### src/rtl/gh_report_tx_if.sv
// Byte-stream transmit bus between the report packetiser and its sink.
//   TxData  : current packet byte (master -> slave)
//   TxValid : TxData valid (master -> slave)
//   TxReady : sink accepts the byte when TxValid & TxReady (slave -> master)
interface gh_report_tx_if;
    logic [7:0] TxData;
    logic       TxValid;
    logic       TxReady;

    modport master (output TxData, output TxValid, input TxReady);
    modport slave  (input TxData, input TxValid, output TxReady);
endinterface

### src/rtl/gh_report_tx.sv
// Guitar controller report transmitter: packs {Tilt,Strum,Frets,Whammy} into a
// 4-byte packet (sync, buttons, whammy, xor checksum) whenever the state changes
// or a keepalive interval elapses, and streams it over a valid/ready byte bus.
// Ports:
//   CLK, RST      : clock, asynchronous active-high reset
//   Enable        : permits new packets to start
//   Frets, Strum, Whammy, Tilt : live controller state
//   tx            : byte stream master (TxData, TxValid, TxReady)
//   Busy          : packet in flight
//   PacketCount   : number of fully transmitted packets (wraps)
module gh_report_tx #(
    parameter int unsigned KEEPALIVE_CYCLES = 1000000,
    parameter logic [7:0]  SYNC_BYTE        = 8'hA5
) (
    input  logic                 CLK,
    input  logic                 RST,
    input  logic                 Enable,
    input  logic [4:0]           Frets,
    input  logic                 Strum,
    input  logic [7:0]           Whammy,
    input  logic                 Tilt,
    gh_report_tx_if.master       tx,
    output logic                 Busy,
    output logic [15:0]          PacketCount
);

    localparam int unsigned ST_W = 15;
    localparam int unsigned KA_W = (KEEPALIVE_CYCLES > 1) ? $clog2(KEEPALIVE_CYCLES) : 1;
    localparam logic [KA_W-1:0] KA_MAX = KA_W'(KEEPALIVE_CYCLES - 1);

    typedef enum logic {
        IDLE = 1'b0,
        SEND = 1'b1
    } state_e;

    state_e            state_q, state_d;
    logic [1:0]        idx_q, idx_d;
    logic [ST_W-1:0]   snap_q, snap_d;
    logic [KA_W-1:0]   ka_q, ka_d;
    logic [15:0]       cnt_q, cnt_d;
    logic [7:0]        tx_data_q, tx_data_d;
    logic              tx_valid_q, tx_valid_d;
    logic              busy_q, busy_d;

    logic [ST_W-1:0]   cur_state;
    logic              changed;
    logic              expired;

    // Packet byte i built from a snapshot laid out as {Tilt,Strum,Frets,Whammy}.
    function automatic logic [7:0] pkt_byte(input logic [ST_W-1:0] s, input logic [1:0] i);
        logic [7:0] b1;
        b1 = {s[14], s[13], 1'b0, s[12:8]};
        case (i)
            2'd0:    pkt_byte = SYNC_BYTE;
            2'd1:    pkt_byte = b1;
            2'd2:    pkt_byte = s[7:0];
            default: pkt_byte = SYNC_BYTE ^ b1 ^ s[7:0];
        endcase
    endfunction

    assign cur_state = {Tilt, Strum, Frets, Whammy};
    assign changed   = (cur_state != snap_q);
    assign expired   = (ka_q == KA_MAX);

    // State and registered outputs.
    always_ff @(posedge CLK or posedge RST) begin
        if (RST) begin
            state_q    <= IDLE;
            idx_q      <= 2'd0;
            snap_q     <= '0;
            ka_q       <= '0;
            cnt_q      <= 16'd0;
            tx_data_q  <= 8'h00;
            tx_valid_q <= 1'b0;
            busy_q     <= 1'b0;
        end else begin
            state_q    <= state_d;
            idx_q      <= idx_d;
            snap_q     <= snap_d;
            ka_q       <= ka_d;
            cnt_q      <= cnt_d;
            tx_data_q  <= tx_data_d;
            tx_valid_q <= tx_valid_d;
            busy_q     <= busy_d;
        end
    end

    // Next-state logic; outputs are precomputed from the next state so they
    // come straight out of flops.
    always_comb begin
        state_d = state_q;
        idx_d   = idx_q;
        snap_d  = snap_q;
        ka_d    = ka_q;
        cnt_d   = cnt_q;

        case (state_q)
            IDLE: begin
                if (Enable) begin
                    if (changed || expired) begin
                        state_d = SEND;
                        snap_d  = cur_state;
                        idx_d   = 2'd0;
                        ka_d    = '0;
                    end else if (!expired) begin
                        ka_d = ka_q + KA_W'(1);
                    end
                end else begin
                    ka_d = '0;
                end
            end
            SEND: begin
                ka_d = '0;
                if (tx_valid_q && tx.TxReady) begin
                    if (idx_q == 2'd3) begin
                        state_d = IDLE;
                        idx_d   = 2'd0;
                        cnt_d   = cnt_q + 16'd1;
                    end else begin
                        idx_d = idx_q + 2'd1;
                    end
                end
            end
            default: state_d = IDLE;
        endcase

        tx_valid_d = (state_d == SEND);
        busy_d     = (state_d == SEND);
        tx_data_d  = (state_d == SEND) ? pkt_byte(snap_d, idx_d) : 8'h00;
    end

    assign tx.TxData  = tx_data_q;
    assign tx.TxValid = tx_valid_q;
    assign Busy       = busy_q;
    assign PacketCount = cnt_q;

endmodule
### src/flat_wrapper.sv
// flat-port wrapper written by rule: the top's interface ports become plain ports
module gh_report_tx_flat 
#(
    parameter int unsigned KEEPALIVE_CYCLES = 1000000,
    parameter logic [7:0]  SYNC_BYTE        = 8'hA5
)
  (CLK, RST, Enable, Frets, Strum, Whammy, Tilt, Busy, PacketCount, tx_TxData, tx_TxValid, tx_TxReady);
  gh_report_tx_if tx_i ();
  input  logic CLK;
  input  logic RST;
  input  logic Enable;
  input  logic [4:0] Frets;
  input  logic Strum;
  input  logic [7:0] Whammy;
  input  logic Tilt;
  output logic Busy;
  output logic [15:0] PacketCount;
  output wire logic [$bits(tx_i.TxData)-1:0] tx_TxData;
  output wire logic [$bits(tx_i.TxValid)-1:0] tx_TxValid;
  input wire logic [$bits(tx_i.TxReady)-1:0] tx_TxReady;
  assign tx_TxData = tx_i.TxData;
  assign tx_TxValid = tx_i.TxValid;
  assign tx_i.TxReady = tx_TxReady;
  gh_report_tx #(.KEEPALIVE_CYCLES(KEEPALIVE_CYCLES), .SYNC_BYTE(SYNC_BYTE)) u_core (.CLK(CLK), .RST(RST), .Enable(Enable), .Frets(Frets), .Strum(Strum), .Whammy(Whammy), .Tilt(Tilt), .tx(tx_i), .Busy(Busy), .PacketCount(PacketCount));
endmodule
### config.mk
export PLATFORM = ihp-sg13g2
export DESIGN_NAME = gh_report_tx_flat
export DESIGN_NICKNAME = d
export VERILOG_FILES = /design/src/rtl/gh_report_tx_if.sv /design/src/rtl/gh_report_tx.sv /design/src/flat_wrapper.sv
export SDC_FILE = /design/constraint.sdc
export NUM_CORES = 1
export LEC_CHECK = 0
export ABC_AREA = 0
export BUFFER_PORTS_ARGS = -buffer_cell sg13g2_buf_2
export CORE_MARGIN = 30
export CORE_UTILIZATION = 51
export CTS_CLUSTER_DIAMETER = 60
export DETAILED_ROUTE_END_ITERATION = 16
export PLACE_DENSITY = 0.85
export RECOVER_POWER = 100
export SETUP_SLACK_MARGIN = 0.2
export SLEW_MARGIN = 20
export SYNTH_ARGS = -nofsm -noshare
export SYNTH_HDL_FRONTEND = slang
export SYNTH_SLANG_ARGS = --single-unit
### constraint.sdc
create_clock -name CLK -period 2 [get_ports CLK]
set_clock_uncertainty 0.2 [all_clocks]
set_input_delay 0.5 -clock CLK [delete_from_list [all_inputs] [get_ports CLK]]
set_output_delay 0.5 -clock CLK [all_outputs]
set_load 0.02 [all_outputs]
Yosys cells after proc, flatten, opt, wreduce, memory -nomap -nowiden --
Cells that the tools add are included.
Word-level totals: memory bits (read-only) 0, RAM bits 0, logic and storage cells 41, memories 0, bits of input ports 19, bits in registers 62, output and inout bits 26, latch bits 0
Cells by class: reduce and logical (&&, ||, !) cells 4, multiply operators 0, add/sub/neg operators 3, equality and inequality tests 6, divide/modulo/power cells 0, bitwise logic cells 3, mux-type cells 19, shifts and indexed selects 0, $lt $le $gt $ge 0
Operator list (count):
- 2-to-1 mux 20 bit | 3
- 2-to-1 mux 15 bit | 3
- one-hot mux 20 bit (2 select lines) | 1
- one-hot mux 8 bit (3 select lines) | 1
- adder 20 x 1 -> 20 bit, second input constant | 1
- equality test 20 bit, second input constant | 1
- adder 16 x 1 -> 16 bit, second input constant | 1
- != test 15 bit | 1
- 2-to-1 mux 2 bit | 4
- 2-to-1 mux 8 bit | 1
- bitwise XOR 8 bit | 1
- equality test 2 bit, second input constant | 2
- 2-to-1 mux 1 bit | 4
- != test 4 bit, second input constant | 1
- NOT 4 bit | 1
- one-hot mux 2 bit (2 select lines) | 1
- AND reduction 3 bit | 1
- adder 2 x 1 -> 2 bit, second input constant | 1
- equality test 2 x 1 -> 1 bit, second input constant | 1
- zero test 2 bit | 1
- one-hot mux 1 bit (2 select lines) | 1
- logical AND 1 bit | 1
- logical OR 1 bit | 1
- NOT 1 bit | 1

Longest topological paths before layout --
Gate-level depths: netlist of the first run.
depth in word-level cells 9, gate-level depth with buffers 8

Least setup slack after synthesis of the first run --
OpenSTA, ideal clock, no wires.
path kind input-to-reg, start point input port tx_TxReady, end point register u_core.cnt_q[15] (netlist: u_core.PacketCount[15]), required time 1.676 ns, path buffers 0, slack -0.017 ns, arrival 1.692 ns, cell stages on the path 7, path through nand4_1 nor3_2 and4_2 and4_1 and4_2 nand4_1 xnor2_1
On the way: word-level cells in the longest chain between the ends 2
RTL lines:
- start, declared | RTL line flat_wrapper.sv:20 | input wire logic [$bits(tx_i.TxReady)-1:0] tx_TxReady;
- logical AND 1 bit | RTL line gh_report_tx.sv:114 | if (tx_valid_q && tx.TxReady) begin
- AND reduction 3 bit (no line)
- end signal, assigned | RTL line gh_report_tx.sv:81 | cnt_q <= cnt_d;
- end, declared | RTL line gh_report_tx.sv:40 | logic [15:0] cnt_q, cnt_d;
Every way passes these cells. A chain may end at the register's enable or synchronous reset.

Worst setup path after layout of the first run --
start point input port Frets[4], end point register u_core.tx_data_q[4] (netlist: u_core.tx.TxData[4])
On the way: word-level cells in the longest chain between the ends 8
RTL lines:
- start, declared | RTL line flat_wrapper.sv:12 | input logic [4:0] Frets;
- != test 15 bit | RTL line gh_report_tx.sv:62 | assign changed = (cur_state != snap_q);
- logical OR 1 bit | RTL line gh_report_tx.sv:100 | if (changed || expired) begin
- 2-to-1 mux 2 bit or 2-to-1 mux 15 bit (tied branches) | RTL line gh_report_tx.sv:100
- 2-to-1 mux 2 bit or 2-to-1 mux 15 bit (tied branches) | RTL line gh_report_tx.sv:99 | if (Enable) begin
- one-hot mux 2 bit (2 select lines) or 2-to-1 mux 15 bit (tied branches) | RTL line gh_report_tx.sv:97 | case (state_q)
- equality test 2 bit (tied with other cells) | RTL line gh_report_tx.sv:53 | case (i)
- one-hot mux 8 bit (3 select lines) | RTL line gh_report_tx.sv:53
- 2-to-1 mux 8 bit * | RTL line gh_report_tx.sv:129 | tx_data_d = (state_d == SEND) ? pkt_byte(snap_d, idx_d) : 8'h00;
- named net u_core.tx_data_d[4] | RTL line gh_report_tx.sv:41 | logic [7:0] tx_data_q, tx_data_d;
- end signal, assigned | RTL line gh_report_tx.sv:82 | tx_data_q <= tx_data_d;
- end, declared | RTL line gh_report_tx.sv:41
Mark *: on every way through the listed nets, which the timed path passes. The rest lies on a longest branch.

==> metrics.cfg, run 1 <==
[clock_tree]
cts_hold_buf = 0
postCtsSetupBuffers = 0
worstSkewPairLatency_ps = 330
path_clk_slew_ps = 30
cts_root_buf = buf_4
clk_path_buf_depth = 2
cts_buffers = 17
cts-htree-levels = 4
tritoncts = done
cts.sink_count = 62
cts_resized = 0

[floorplanning]
die-area_sq_um = 26500
num_io_pins = 45
die_w_microns = 163
start_util_pct = 51.7
coreArea_sq_um = 10400
fp.dieH_microns = 163
tap_cells = 0
fp-row-count = 27

[setup_path]
crit_path_start = Frets[4]
critPathKind = input pin to register
r2r_slack_ps = 240
r2r_cells = 9
r2r_end = u_core.tx.TxData[4]
worst_setup_path_end_kind = register
r2r_start = u_core.snap_q[12]
crit_required_ps = 2010
endpoint = u_core.tx.TxData[4]
crit_arrival_ps = 1810
cp-start-kind = input pin
cp_max_fo = 4

[sta]
period_needed_ps = 1800
worst_slack_ps = 199
tightest_slew_ps = 272
drv_fanout = 1
max_freq_mhz = 555
finalHoldViolCount = 0
rsz0062_at_grt = false
finalMaxSlewViolations = 0
fin_crit_sh_pct = 90.0
setup_viol = 0
relSlewSlack_pct = 89.1
hold-worst-slack_ps = 74.5

[global_routing]
grt_pass1_vias = 2269
grt_usage_pct = 5.03
grt_pass1_wl_microns = 14600
overflow = 0
grt_max_degree = 17
antenna_found_initial = 0

[detailed_routing]
dr.first_iter.drc_count = 94
drc = 0
drtAntennaViolNets = 0
drtPass1Iterations = 4
wl_per_cell_microns = 25.2
vias = 2171
viasPerCell = 5.88
wl_metal2_microns = 5290
route.metal3.wl_microns = 3850
metal4_length_microns = 152
routed_wl_microns = 9290

[synthesis]
yosys_warnings = 1
synth_cell_types = 23
synth_nets = 298
avgSynthCellArea_sq_um = 19.3
ys_ff_latch = 62
synth_area_sq_um = 5390
ys_seq_area_share_pct = 56.3
synthCells = 279

[final_layout]
synthToLayoutAreaGrowth_pct = 17.5
drive_gt1_share_pct = 10.6
num_antenna_cells = 0
final_cells = 369
nNetsFinal = 388

[place]
dp_cells = 350
hpwl_microns = 7490
portBuffers = 44
dp_slack_ps = -6.09
gp_congestion = 0.490

[outcome]
status = finished with violations
violations = fanout limit

[power_and_ir_drop]
power.density_nw_per_um2 = 644
cellLeakagePower_nw = 291
ir_drop_v = 0.00517

[job]
maxCapViolCount = 0

[worst_hold_path]
hold_class = register to register

[cells by family after synthesis]
family	after synthesis	synth area share (%)
mux	15	5.05
buf+inv	23	2.56
xor+xnor	60	16.1
compound gates	19	3.56
simple gates	100	16.4
flops	62	56.3
[metal layers]
metal | global-route usage (%) | vias to the layer above | part of all wire [%]
Metal5 | 0 | - | 0
Metal4 | 0 | 0 | 1.6
Metal3 | 7.73 | 27 | 41
Metal2 | 13.0 | 974 | 57
Metal1 | - | 1170 | -
[how the worst min path moves through the flow]
| stage | startpoint | endpoint | slack (ps) | cells past startpoint |
|---|---|---|---|---|
| floorplan | u_core.ka_q[0] | u_core.ka_q[0] | 90 | 1 |
| global placement | u_core.PacketCount[15] | u_core.PacketCount[15] | 70 | 1 |
| detailed placement | u_core.PacketCount[15] | u_core.PacketCount[15] | 70 | 1 |
| CTS | u_core.PacketCount[15] | u_core.PacketCount[15] | 80 | 1 |
| global route | u_core.PacketCount[15] | u_core.PacketCount[15] | 100 | 1 |
| finish | u_core.PacketCount[15] | u_core.PacketCount[15] | 70 | 1 |
[where the power goes]
part	total [W]	switching (W)	internal [W]
registers	0.00224	0.000151	0.00209
logic	0.000904	0.000486	0.000418
clock network	0.000935	0.000330	0.000604
total	0.00408	0.000967	0.00311
[cells in the mapped netlist]
cell type | number | area (sq um)
and4_2 | 2 | 32.7
and2_1 | 3 | 27.2
nor3_1 | 5 | 45.4
and4_1 | 3 | 43.5
buf_1 | 7 | 50.8
xor2_1 | 26 | 377
nor3_2 | 1 | 16.3
nor4_2 | 1 | 21.8
or4_1 | 1 | 14.5
nor4_1 | 6 | 65.3
nand2_1 | 21 | 152
o21ai_1 | 7 | 63.5
dfrbpq_1 | 62 | 3040
nand2b_1 | 6 | 54.4
a22oi_1 | 11 | 119
inv_1 | 16 | 87.1
mux2_1 | 15 | 272
nand4_1 | 6 | 65.3
xnor2_1 | 34 | 494
a21oi_1 | 1 | 9.07
nand3_1 | 9 | 81.6
nor2_1 | 35 | 254
or2_1 | 1 | 9.07
[through the flow]
step	utilization, %	setup TNS, ps	power [W]	area, sq um
4_1_cts	61.5	0	0.00414	6420
5_1_grt	60.7	0	0.00427	6340
2_1_floorplan	-	0	0.00286	5400
3_3_place_gp	57.6	0	0.00315	6010
3_5_place_dp	57.6	-12.1	0.00319	6010
6_report	60.7	0	0.00408	6340
[worst max-delay path, cell delays in order]
cell and delay [ps]:
buf_2 60, xor2_1 110, nor4_1 170, nand4_1 130, buf_4 120, nor4_1 270, buf_1 180, a22oi_1 90
xnor2_1 120, nor2_1 60
[layout make-up]
class | count | area, sq um
Timing Repair Buffer | 78 | 610
Sequential cell | 62 | 3040
Multi-Input combinational cell | 194 | 2200
Clock buffer | 17 | 392
Fill cell | 538 | 4100
Inverter | 16 | 87.1
Clock inverter | 2 | 10.9
[state kept, by name (all words and copies together) (netlist names)]
name / flops
u_core.ka_q: 20
u_core.PacketCount: 16
u_core.snap_q: 15
u_core.tx.TxData: 8
u_core.idx_q: 2
u_core.state_q: 1
[placed cells by master (no fill, tap or decap), types with 7 or more instances in the layout]
cell type   n
nand2_1    21
o21ai_1     7
xnor2_1    34
a22oi_1    11
xor2_1     26
buf_8      16
buf_1      57
nand3_1     9
nor4_1      7
dfrbpq_1   62
nor2_1     35
inv_1      18
mux2_1     15
buf_2      20
Note: power is estimated with default switching activity, not from simulation.
==> run 2: changes to the inputs <==
Settings changed: CORE_ASPECT_RATIO set to 0.75, CORE_MARGIN 30 to 24.
==> metrics.cfg, run 2 (synthesis results as in run 1) <==
[final_layout]
final_cells = 391  ; +6.0%
fillCellCount = 454  ; -16%
synthToLayoutAreaGrowth_pct = 20.7
largest_register_ffs = 20  ; unchanged
final_common_cell = buf_1
drive_gt1_share_pct = 11.5  ; +0.94 points
nNetsFinal = 410  ; +5.7%
regMostFlops = u_core.ka_q
num_antenna_cells = 0  ; unchanged
layout_common_cells = buf_1 (80), dfrbpq_1 (60), xnor2_1 (34)

[floorplanning]
num_io_pins = 45  ; unchanged
die-area_sq_um = 22900  ; -14%
tap_cells = 0  ; unchanged
fp-row-count = 22  ; -19%
coreArea_sq_um = 9860  ; -5.5%
start_util_pct = 54.7  ; +3.0 points
fp.dieH_microns = 137  ; -16%
die_w_microns = 167  ; +2.4%

[power_and_ir_drop]
ir_drop_v = 0.00908  ; +76%
p_comb_share_pct = 23.8  ; +1.6 points
power_w = 0.00417  ; +2.2%
clock_power_share_pct = 22.7  ; -0.2 points
netSwitchingPower_w = 0.00103  ; +6.3%
power.density_nw_per_um2 = 641  ; -0.56%
p_sw_share_pct = 24.7  ; +0.95 points
cellLeakagePower_nw = 251  ; -14%
p_seq_share_pct = 53.6  ; -1.3 points
internal_power_w = 0.00314  ; +0.90%

[global_routing]
grt_usage_pct = 6.33  ; +1.3 points
grt_pass1_wl_microns = 16500  ; +13%
overflow = 0  ; unchanged
grt_pass1_vias = 2493  ; +9.9%
grt_max_degree = 17  ; unchanged
antenna_found_initial = 0  ; unchanged

[place]
hpwl_microns = 7170  ; -4.3%
gp_congestion = 0.505  ; +3.0%
dp_cells = 346  ; -1.1%
portBuffers = 44  ; unchanged
dp_slack_ps = -67.0  ; -60.9 ps

[worst_hold_path]
holdPathStages = 1  ; unchanged
hold_class = register to register

[clock_tree]
cts_root_buf = buf_4
worstSkewPairLatency_ps = 330  ; about the same
tritoncts = done
path_clk_slew_ps = 30  ; about the same
cts.sink_count = 62  ; unchanged
clk_path_buf_depth = 2  ; unchanged
cts_buffers = 17  ; unchanged
cts-htree-levels = 4  ; unchanged

[sta]
worst_slack_ps = 119  ; -80.3 ps
setup_viol = 0  ; unchanged
rsz0062_at_grt = true
finalHoldViolCount = 0  ; unchanged
tightest_slew_ps = 239  ; -33.9 ps
period_needed_ps = 1880  ; +80.3 ps
finalMaxSlewViolations = 0  ; unchanged
relSlewSlack_pct = 90.5  ; +1.4 points
hold-worst-slack_ps = 89.8  ; +15.3 ps
max_freq_mhz = 532  ; -4.3%
fin_crit_sh_pct = 94.0  ; +4.0 points
drv_fanout = 1  ; unchanged

[setup_path]
crit_required_ps = 2000  ; about the same
cp-start-kind = input pin
critPathKind = input pin to register
r2r_cells = 9  ; unchanged
cp_max_fo = 6  ; +2
worst_setup_path_end_kind = register
crit_arrival_ps = 1880  ; +70 ps

[detailed_routing]
wl_per_cell_microns = 27.8  ; +10%
route.metal3.wl_microns = 4560  ; +19%
metal4_length_microns = 610  ; +300%
viasPerCell = 6.24  ; +6.0%
wl_metal2_microns = 5680  ; +7.3%
vias = 2439  ; +12%
routed_wl_microns = 10900  ; +17%
drc = 0  ; unchanged
drtAntennaViolNets = 0  ; unchanged
dr.first_iter.drc_count = 151  ; +61%
drtPass1Iterations = 7  ; +3

[outcome]
violations = fanout limit
status = finished with violations

[job]
maxCapViolCount = 0  ; unchanged

run 2: metal layers:
layer	global-route usage [%]	vias up	part of all wire [%]
Metal5	0	-	0.25
Metal2	15.3	1142	52
Metal1	-	1204	-
Metal3	10.1	89	42
Metal4	0.499	4	5.6
run 2: worst paths after layout:
path	slack (ps)	end	startpoint
max	120	u_core.tx.TxData[5]	Whammy[5]
min	90	u_core.PacketCount[15]	u_core.PacketCount[15]
max reg2reg	160	u_core.tx.TxData[5]	u_core.snap_q[12]
min reg2reg	90	u_core.PacketCount[15]	u_core.PacketCount[15]
max in group asynchronous	740	u_core.snap_q[8]	RST
min in group asynchronous	290	u_core.PacketCount[14]	RST
run 2: metrics by stage:
step                      setup TNS [ps]  util (%)  area [sq um]
after floorplan                        0         -          5400
after global routing                   0      66.0          6510
after global placement             -4.01      60.6          5980
final                                  0      66.0          6510
after detailed placement            -152      60.6          5980
after CTS                              0      65.6          6470
run 2: power by group through the flow:
stage                     Combinational, W  Clock, W  Sequential (W)
final                             0.000991  0.000945         0.00223
after global routing               0.00108   0.00101         0.00226
after CTS                         0.000940  0.000947         0.00224
after detailed placement          0.000916         0         0.00225
after global placement            0.000892         0         0.00224
after floorplan                   0.000580         0         0.00228
run 2: layout make-up:
cell class                 count  area, sq um  area share (%)
clock inverter                 2         10.9           0.167
sequential                    62         3040            46.7
multi-input combinational    194         2220            34.1
timing repair buffer         100          762            11.7
clock buffer                  17          392            6.02
inverter                      16         87.1            1.34
run 2: critical path, stage by stage:
cell	delay, ps
buf_2	60
xor2_1	100
nor4_1	190
nand4_1	120
buf_1	120
nor4_1	230
buf_1	210
o21ai_1	110
xnor2_1	140
nor2_1	90
run 2: what timing repair did:
action | CTS | global route
hold buffers | 0 | 0
setup buffers | 12 | 14
resized for setup | 1 | 9
endpoints found under the setup margin | 1 | 22
pin swaps | 1 | 3
==> run 3: changes to the inputs <==
Settings changed: CELL_PAD_IN_SITES_DETAIL_PLACEMENT set to 1, CELL_PAD_IN_SITES_GLOBAL_PLACEMENT set to 2, CORE_UTILIZATION 51 to 36, PLACE_DENSITY 0.85 to 0.86.
==> metrics.cfg, run 3 (synthesis results as in run 1) <==
[power_and_ir_drop]
netSwitchingPower_w = 0.00109  ; +6.2%
power.density_nw_per_um2 = 711  ; +11%
p_comb_share_pct = 18.6  ; -5.2 points
p_sw_share_pct = 22.8  ; -1.9 points
p_seq_share_pct = 46.8  ; -6.8 points
cellLeakagePower_nw = 490  ; +95%
clock_power_share_pct = 34.6  ; +12 points
internal_power_w = 0.00370  ; +18%
ir_drop_v = 0.00712  ; -22%

[clock_tree]
cts_buffers = 17  ; unchanged
tritoncts = done
cts_root_buf = buf_8
worstSkewPairLatency_ps = 290  ; -40 ps
cts-htree-levels = 4  ; unchanged
clk_path_buf_depth = 2  ; unchanged
path_clk_slew_ps = 30  ; about the same
cts.sink_count = 62  ; unchanged

[floorplanning]
num_io_pins = 45  ; unchanged
die-area_sq_um = 29200  ; +28%
start_util_pct = 37.5  ; -17 points
coreArea_sq_um = 14400  ; +46%
die_w_microns = 189  ; +14%
tap_cells = 0  ; unchanged
fp-row-count = 27  ; +23%
fp.dieH_microns = 154  ; +12%

[setup_path]
crit_arrival_ps = 1740  ; -140 ps
cp_max_fo = 4  ; -2
cp-start-kind = input pin
crit_chain = buf_2 > nand4_1 > nor3_1 > and4_2 > and4_1 > and4_2 > nand4_1 > xnor2_1
crit_required_ps = 1980  ; -20 ps
critical_path.max_stage_delay_ps = 220  ; about the same
worst_setup_path_end_kind = register
critPathKind = input pin to register
crit_path_top_delay_cell = and4_2

[outcome]
status = finished with violations
violations = fanout limit

[place]
gp_congestion = 0.490  ; -3.0%
portBuffers = 44  ; unchanged
hpwl_microns = 7710  ; +7.6%
dp_slack_ps = -89.6  ; -22.5 ps

[sta]
setup_tns_ps = 0  ; unchanged
tightest_slew_ps = 266  ; +27.3 ps
period_needed_ps = 1760  ; -116 ps
worst_slack_ps = 235  ; +116 ps
relSlewSlack_pct = 89.4  ; -1.1 points
finalMaxSlewViolations = 0  ; unchanged
rsz0062_at_grt = false
max_freq_mhz = 567  ; +6.6%
drv_fanout = 1  ; unchanged
finalHoldViolCount = 0  ; unchanged
fin_crit_sh_pct = 88.2  ; -5.8 points
setup_viol = 0  ; unchanged

[worst_hold_path]
hold_class = register to register

[final_layout]
drive_gt1_share_pct = 12.5  ; +0.96 points
fin_util_pct = 46.8  ; -19 points
num_antenna_cells = 0  ; unchanged
largest_register_ffs = 20  ; unchanged
synthToLayoutAreaGrowth_pct = 25.0
regMostFlops = u_core.ka_q
final_common_cell = dfrbpq_1
nNetsFinal = 388  ; -5.4%
layout_common_cells = dfrbpq_1 (60), buf_1 (58), xnor2_1 (34), nor2_1 (34), xor2_1 (26)

[detailed_routing]
viasPerCell = 5.88  ; -5.8%
drc = 0  ; unchanged
routed_wl_microns = 10200  ; -6.7%
vias = 2169  ; -11%
drtAntennaViolNets = 0  ; unchanged
wl_per_cell_microns = 27.5  ; -1.1%
dr.first_iter.drc_count = 70  ; -54%
drtPass1Iterations = 4  ; -3

[global_routing]
grt_usage_pct = 4.97  ; -1.4 points
grt_max_degree = 17  ; unchanged
antenna_found_initial = 0  ; unchanged
grt_pass1_wl_microns = 16100  ; -2.5%
overflow = 0  ; unchanged
grt_pass1_vias = 2436  ; -2.3%

[job]
maxCapViolCount = 0  ; unchanged

==> run 3: changes by cell type in the layout (fill, tap and decap cells not counted) <==
cell / previous run / this run
and4_1: 2 / 3
nand2_2: 0 / 1
buf_16: 0 / 16
and4_2: 3 / 2
nor4_2: 0 / 2
buf_2: 20 / 19
buf_1: 80 / 58
buf_4: 1 / 0
nor2_2: 2 / 1
nand2_1: 21 / 20
buf_8: 16 / 2
nor4_1: 7 / 5
nor2_1: 33 / 34
==> run 3: path summary, 6_finish.rpt <==
path / slack, ps / end / startpoint / depth (start not counted)
hold / removal: 80 / u_core.PacketCount[15] / u_core.PacketCount[15] / 1
setup / recovery: 240 / u_core.PacketCount[15] / tx_TxReady / 8
hold reg to reg: 80 / u_core.PacketCount[15] / u_core.PacketCount[15] / 1
max in group asynchronous: 760 / u_core.PacketCount[11] / RST / 4
min in group asynchronous: 300 / u_core.PacketCount[6] / RST / 2
setup reg to reg: 260 / u_core.PacketCount[15] / u_core.state_q / 7
==> run 3: stage by stage <==
stage | hold WS [ps] | cell area [sq um] | power, W | std cells
floorplan | 94.7 | 5400 | 0.00286 | 279
global placement | 70.0 | 6020 | 0.00316 | 349
detailed placement | 75.3 | 6020 | 0.00320 | 349
CTS | 85.4 | 6780 | 0.00487 | 368
global route | 91.3 | 6740 | 0.00501 | 369
finish | 77.6 | 6740 | 0.00480 | 369
==> run 3: power by group through the flow <==
| stage | Sequential [W] | Clock, W | Combinational, W |
|---|---|---|---|
| after floorplan | 0.00228 | 0 | 0.000580 |
| after global placement | 0.00225 | 0 | 0.000911 |
| after detailed placement | 0.00226 | 0 | 0.000936 |
| after CTS | 0.00225 | 0.00168 | 0.000947 |
| after global routing | 0.00228 | 0.00174 | 0.000996 |
| final | 0.00225 | 0.00166 | 0.000891 |
==> run 3: final cells by class <==
| cell class | count | area (sq um) |
|---|---|---|
| fill | 943 | 7660 |
| sequential | 62 | 3040 |
| multi-input combinational | 194 | 2240 |
| clock buffer | 17 | 749 |
| timing repair buffer | 78 | 617 |
| inverter | 16 | 87.1 |
| clock inverter | 2 | 10.9 |
==> run 3: repair_timing <==
| action | 4_1_cts | 5_1_grt |
|---|---|---|
| endpoints found under the setup margin | 0 | 15 |
| hold buffers | 0 | 0 |
| endpoints found under the hold margin | 0 | 0 |
| setup buffers | 0 | 1 |
| resized for setup | 0 | 8 |
==> run 3: critical path, delay by kind of cell <==
kind                   cells  cell delay [ps]
buffers and inverters      1               60
AND/OR/NAND/NOR            6             1060
XOR/XNOR                   1              110
==> run 3: routing by layer <==
layer	GRT usage [%]	share of wire [%]	vias to the layer above	routed length, microns
Metal1	-	-	1164	-
Metal2	12.8	57	999	5760
Metal3	7.66	43	6	4380
Metal4	0	0.11	0	11
Metal5	0	0	-	0
